**config.mk**
```make
export PLATFORM = asap7
export DESIGN_NAME = bck_slot_scheduler
export DESIGN_NICKNAME = d
export VERILOG_FILES = /design/src/rtl/bck_slot_scheduler.sv
export SDC_FILE = /design/constraint.sdc
export NUM_CORES = 2
export LEC_CHECK = 0
export BUFFER_PORTS_ARGS = -buffer_cell BUFx2_ASAP7_75t_R
export CAP_MARGIN = 5
export CORE_MARGIN = 1
export CORE_UTILIZATION = 50
export CORNER = TC
export CTS_CLUSTER_DIAMETER = 25
export DETAILED_ROUTE_END_ITERATION = 16
export PLACE_DENSITY = 0.71
export SYNTH_ARGS = -nofsm -noshare
export SYNTH_HDL_FRONTEND = slang
export SYNTH_SLANG_ARGS = --single-unit
```
**constraint.sdc**
```tcl
# times in ps, capacitances in fF
create_clock -name clk -period 565 [get_ports clk]
set_clock_uncertainty 15 [all_clocks]
set_input_delay 28.25 -clock clk [delete_from_list [all_inputs] [get_ports clk]]
set_output_delay 28.25 -clock clk [all_outputs]
set_load 0.5 [all_outputs]
```
**src/rtl/bck_slot_scheduler.sv**
```systemverilog
// Issue/retire scheduler at the head of the backward-extension ring.
// Buffers read descriptors in a FIFO. It injects one descriptor into each ring
// slot that comes back free. It retires reads whose token returns finished,
// and it signals when a batch has fully drained.
//
// Handshake: a descriptor is transferred on a rising clk edge when req_valid
// and req_ready are both 1. req_ready depends only on registered FIFO
// occupancy, so it never depends on req_valid in the same cycle. While
// req_valid is 1 and req_ready is 0, the source must hold the descriptor
// stable. Pushes are accepted even while stall is 1.
module bck_slot_scheduler #(
  parameter int RNW        = 10,
  parameter int FIFO_DEPTH = 16,
  parameter int PIPE_DEPTH = 8
) (
  input  logic           clk,
  input  logic           rst,
  input  logic           stall,
  input  logic           req_valid,
  output logic           req_ready,
  input  logic [RNW-1:0] req_read_num,
  input  logic [6:0]     req_fwd_size,
  input  logic [6:0]     req_min_intv,
  input  logic [63:0]    req_primary,
  input  logic           batch_last,
  input  logic [5:0]     ret_status,
  input  logic           ret_finish,
  input  logic [RNW-1:0] ret_read_num,
  output logic           inj_take,
  output logic [5:0]     inj_status,
  output logic [RNW-1:0] inj_read_num,
  output logic [6:0]     inj_fwd_size,
  output logic [6:0]     inj_min_intv,
  output logic [63:0]    inj_primary,
  output logic           done_valid,
  output logic [RNW-1:0] done_read_num,
  output logic [3:0]     in_flight,
  output logic           batch_done,
  output logic           err_underflow,
  output logic [1:0]     dbg_state
);

  localparam logic [5:0] BUBBLE  = 6'b000000;
  localparam logic [5:0] BCK_INI = 6'b001000;
  localparam logic [5:0] BCK_RUN = 6'b010000;
  localparam logic [5:0] BCK_END = 6'b100000;

  localparam int AW = $clog2(FIFO_DEPTH);
  localparam int CW = AW + 1;
  localparam int DW = RNW + 7 + 7 + 64;

  typedef enum logic [1:0] {
    ST_IDLE  = 2'd0,
    ST_RUN   = 2'd1,
    ST_DRAIN = 2'd2
  } state_t;

  // Descriptor FIFO storage and pointers
  logic [DW-1:0]  mem [FIFO_DEPTH];
  logic [AW-1:0]  wr_ptr;
  logic [AW-1:0]  rd_ptr;
  logic [CW-1:0]  count;
  logic           push;
  logic           pop;
  logic           fifo_empty;

  logic [RNW-1:0] head_read_num;
  logic [6:0]     head_fwd_size;
  logic [6:0]     head_min_intv;
  logic [63:0]    head_primary;

  // Ring-side decisions for the token currently leaving the tail
  logic ret_retire;
  logic ret_free;
  logic retire;
  logic inject;
  logic dec;
  logic underflow;

  state_t state;
  state_t state_next;
  logic   last_latch;
  logic   last_latch_next;
  logic   eff_last;
  logic   batch_done_next;

  assign req_ready  = (count != CW'(FIFO_DEPTH));
  assign fifo_empty = (count == '0);
  assign push       = req_valid & req_ready;
  assign pop        = inject;
  assign dbg_state  = state;

  assign {head_read_num, head_fwd_size, head_min_intv, head_primary} = mem[rd_ptr];

  // A finished BCK_RUN token both retires a read and frees its slot.
  assign ret_retire = (ret_status == BCK_RUN) & ret_finish;
  assign ret_free   = (ret_status == BUBBLE) | (ret_status == BCK_END) | ret_retire;
  assign retire     = ~stall & ret_retire;
  assign dec        = retire & (in_flight != 4'd0);
  assign underflow  = retire & (in_flight == 4'd0);

  // A retiring slot makes room in the same cycle, so a full ring can still
  // swap one finished read for a new one.
  assign inject = ~stall & ret_free & ~fifo_empty &
                  ((state == ST_RUN) | (state == ST_DRAIN)) &
                  ((in_flight < 4'(PIPE_DEPTH)) | ret_retire);

  // FIFO write port; storage needs no reset because count gates the reads.
  always_ff @(posedge clk) begin
    if (rst && push) begin
      mem[wr_ptr] <= {req_read_num, req_fwd_size, req_min_intv, req_primary};
    end
  end

  // FIFO pointers and occupancy; pointers wrap naturally at FIFO_DEPTH.
  always_ff @(posedge clk) begin
    if (!rst) begin
      wr_ptr <= '0;
      rd_ptr <= '0;
      count  <= '0;
    end else begin
      if (push) wr_ptr <= wr_ptr + AW'(1);
      if (pop)  rd_ptr <= rd_ptr + AW'(1);
      count <= count + CW'(push) - CW'(pop);
    end
  end

  // Batch FSM and batch_last latch register.
  always_ff @(posedge clk) begin
    if (!rst) begin
      state      <= ST_IDLE;
      last_latch <= 1'b0;
    end else begin
      state      <= state_next;
      last_latch <= last_latch_next;
    end
  end

  // Batch FSM next-state logic. A batch_last pulse counts in its own cycle.
  always_comb begin
    state_next      = state;
    batch_done_next = 1'b0;
    eff_last        = last_latch | batch_last;
    if (!stall) begin
      case (state)
        ST_IDLE: begin
          if (!fifo_empty) begin
            state_next = ST_RUN;
          end else if (eff_last && (in_flight == 4'd0)) begin
            batch_done_next = 1'b1;
          end
        end
        ST_RUN: begin
          if (eff_last && fifo_empty) state_next = ST_DRAIN;
        end
        ST_DRAIN: begin
          if (fifo_empty && (in_flight == 4'd0)) begin
            state_next      = ST_IDLE;
            batch_done_next = 1'b1;
          end
        end
        default: state_next = ST_IDLE;
      endcase
    end
    last_latch_next = eff_last & ~batch_done_next;
  end

  // Registered ring-head outputs; frozen entirely while the ring is stalled.
  always_ff @(posedge clk) begin
    if (!rst) begin
      inj_take      <= 1'b0;
      inj_status    <= BUBBLE;
      inj_read_num  <= '0;
      inj_fwd_size  <= '0;
      inj_min_intv  <= '0;
      inj_primary   <= '0;
      done_valid    <= 1'b0;
      done_read_num <= '0;
      in_flight     <= '0;
      batch_done    <= 1'b0;
      err_underflow <= 1'b0;
    end else if (!stall) begin
      inj_take   <= inject;
      inj_status <= inject ? BCK_INI : BUBBLE;
      if (inject) begin
        inj_read_num <= head_read_num;
        inj_fwd_size <= head_fwd_size;
        inj_min_intv <= head_min_intv;
        inj_primary  <= head_primary;
      end
      done_valid <= retire;
      if (retire) done_read_num <= ret_read_num;
      in_flight  <= in_flight + 4'(inject) - 4'(dec);
      batch_done <= batch_done_next;
      if (underflow) err_underflow <= 1'b1;
    end
  end

endmodule

```
==> run metrics <==
outcome=complete, no violations; GRT Util Overall=11.4%; Critical Path AT=554 ps; max-cap violations=0; port buffer count=219; hold path startpoint=req_fwd_size[2]; Post-Layout Cell Count=8948; Die Footprint=0.00221 mm2; Setup TNS Final=0 ps; Worst-Margin Slew=309 ps; Startpoint Class=flip-flop; worst path cell trace=AND4x2 -> AOI21x1 -> AND4x1 -> AND2x2 -> BUFx10 -> NOR2x1 -> AO21x1 -> BUFx2; Hold WC Path Type=primary input to flip-flop; CTS Buffer Depth=3; Syn. warnings=1; pwr/cell area=7710 mW/mm2; DRT Pass-1 Iters=4; Seq pwr share=50.7%; Synth top area share=44.0%; antenna-violating nets left=0; placed cells=8305; I/O pin total=225; # fillers=10000; Syn Area/Cell=0.123 um2; hold endpoint=mem[1][73]$_DFFE_PP_; switch share=23.4%; dominant cells by area after synthesis=DFFHQNx1, NOR2x1, AO21x1, OA211x2, NAND2x1; dpl cell area=0.00100 mm2; vias in the first global route=61700; global-route wire length before repair=33.0 mm; Post-CTS Setup Repair Bufs=0; sequential share of the synthesized area=44.0%; worst skew pair latency=102 ps; CTS Hold Buffers Added=489; Slew Limit Fails=0; area leader, netlist=DFFHQNx1; cell count after synthesis=8255; Reg clk slew, reported paths=15 ps; area grow syn2layout=7.11%; grt ovf=0; drc violations=0; vias=68800; Seq cells post-synth=1530; Detail Placement HPWL=12.0 mm; Clk pwr share=34.4%; largest net degree at the start of global routing=356; # clock sinks=1530; CP max stage cell=DFFHQNx1; H-tree Lvls=3; internal power=6410 uW; Tmin final=477 ps; drt wl/cell=2.42 um; Crit path largest cell delay=81 ps; Unique masters post-synth=28; final hold violations=0; fmax=2100 MHz; WHS=16.5 ps; RSZ-0062 raised after global routing=false; die width=47.0 um; # setup viols final=0; nets=8575; CTS tree=done; post_cts resized=0; CP max FO=27; core area=0.00202 mm2; Synth Cell Area=0.00101 mm2; Initial Util=50.3%; GP Congestion=0.548; Peak supply drop=0.00391 V; initial DRC count=1748; period utilisation layout=84.5%; total power=8370 uW; vertical die dimension=47.0 um; Setup crit end kind=flip-flop; kind of critical path=flip-flop to flip-flop; Reg-to-Reg End=mem[8][57]$_DFFE_PP_; # diodes=0; root buffer cell=BUFx16f; reg2reg setup slack=88 ps; dominant synthesized flop cell=DFFHQNx1; Post-synth ARST share=0%; Comb pwr share=14.9%; reg2reg path depth=8; drt total wl=21.7 mm; Crit Reg-Reg Startpoint=count[1]$_SDFF_PN0_; post-route cell area=0.00109 mm2; Hold Path Depth=5; Max-slew headroom=3.32%; Leak=1.06 uW; CP required=642 ps; Switch Pwr=1960 uW; mean number of vias per cell=7.69; # rows=166; share of cells above drive strength 1=21.0%; Num CTS Buffers=83
-- power groups by stage --
| stage | combinational, uW | clock [uW] | sequential [uW] |
|---|---|---|---|
| final | 1250 | 2880 | 4240 |
| after global placement | 1140 | 0 | 4340 |
| after detailed placement | 1150 | 0 | 4350 |
| after global routing | 1320 | 2990 | 4250 |
| after floorplan | 1070 | 0 | 4320 |
| after CTS | 1240 | 2900 | 4250 |
-- synth_stat cells (2+ instances only) --
library cell and instances:
AND2x2 23, AND3x1 277, AND4x1 7, AND5x1 2
AO21x1 1415, AOI21x1 2, BUFx2 594, BUFx3 108
BUFx4f 2, BUFx6f 29, DFFHQNx1 1530, FAx1 2
INVx1 832, NAND2x1 800, NOR2x1 1419, OA211x2 718
OA21x2 7, OAI21x1 4, OR2x2 13, OR3x1 448
OR4x1 4, XNOR2x2 12, XOR2x2 2
-- metrics by stage --
step	setup WS, ps	util (%)
after global routing	72.2	53.9
after global placement	105	49.8
after detailed placement	108	49.8
after floorplan	119	-
final	87.9	53.9
after CTS	100	53.9
-- sequential cells by signal, indices dropped and copies added (netlist names), 4 cells and up --
register       count
mem             1408
inj_primary       64
done_read_num     10
inj_read_num      10
inj_fwd_size       7
inj_min_intv       7
count              5
in_flight          4
rd_ptr             4
wr_ptr             4
-- cell type report --
type                       instances  area (um2)  area share [%]
multi-input combinational       5158         474            43.6
sequential                      1530         446            41.1
timing repair buffer             853        71.0            6.53
clock buffer                     134        43.8            4.03
inverter                         832        36.5            3.36
tap                              416        12.1            1.12
clock inverter                    20        2.23           0.205
tie                                5       0.219          0.0201
-- critical path, delay by kind of cell, from the launching register on --
family / cells / cell delay (ps)
compound gates: 2 / 68
buf+inv: 2 / 72
flops: 1 / 81
simple gates: 4 / 190
-- cell families (layout without fill, tap and decap cells) --
logic type | after synthesis | count (layout) | synth area share (%)
AOI/OAI and AO/OA | 2147 | 2147 | 20.6
xor gates and xnor gates | 14 | 14 | 0.221
adders and majority gates | 2 | 2 | 0.0403
buffers and inverters | 1566 | 1839 | 9.26
DFF | 1530 | 1530 | 44.0
other | 1 | 5 | 0.00431
and+or+nand+nor | 2995 | 2995 | 25.9
-- placed cells by master, fill, tap and decap left out, types with 81 or more instances in the layout --
master	count
NOR2x1	1419
OA211x2	718
AO21x1	1414
AND3x1	277
INVx1	829
OR3x1	448
BUFx24	81
DFFHQNx1	1526
NAND2x1	800
BUFx2	716
-- routing by layer --
metal  track usage [%]  wire (um)  up-vias
M7                   0          0        -
M2                28.1       8660    37700
M3                24.0      10700     3526
M1                   -          -    27300
M5                1.50        381        0
M6                   0          0        0
M4                1.69       1930      314
-- worst max-delay path by stage --
stage	cells after the start	slack (ps)	end	from
6_report	8	88	mem[8][57]$_DFFE_PP_	count[1]$_SDFF_PN0_
5_1_grt	8	72	mem[8][57]$_DFFE_PP_	count[1]$_SDFF_PN0_
4_1_cts	8	100	mem[8][57]$_DFFE_PP_	count[1]$_SDFF_PN0_
3_5_place_dp	10	108	in_flight[2]$_SDFFE_PN0N_	stall
3_3_place_gp	10	105	in_flight[2]$_SDFFE_PN0N_	stall
2_1_floorplan	12	119	count[2]$_SDFF_PN0_	count[1]$_SDFF_PN0_
Power figures use the tool's default switching activity.
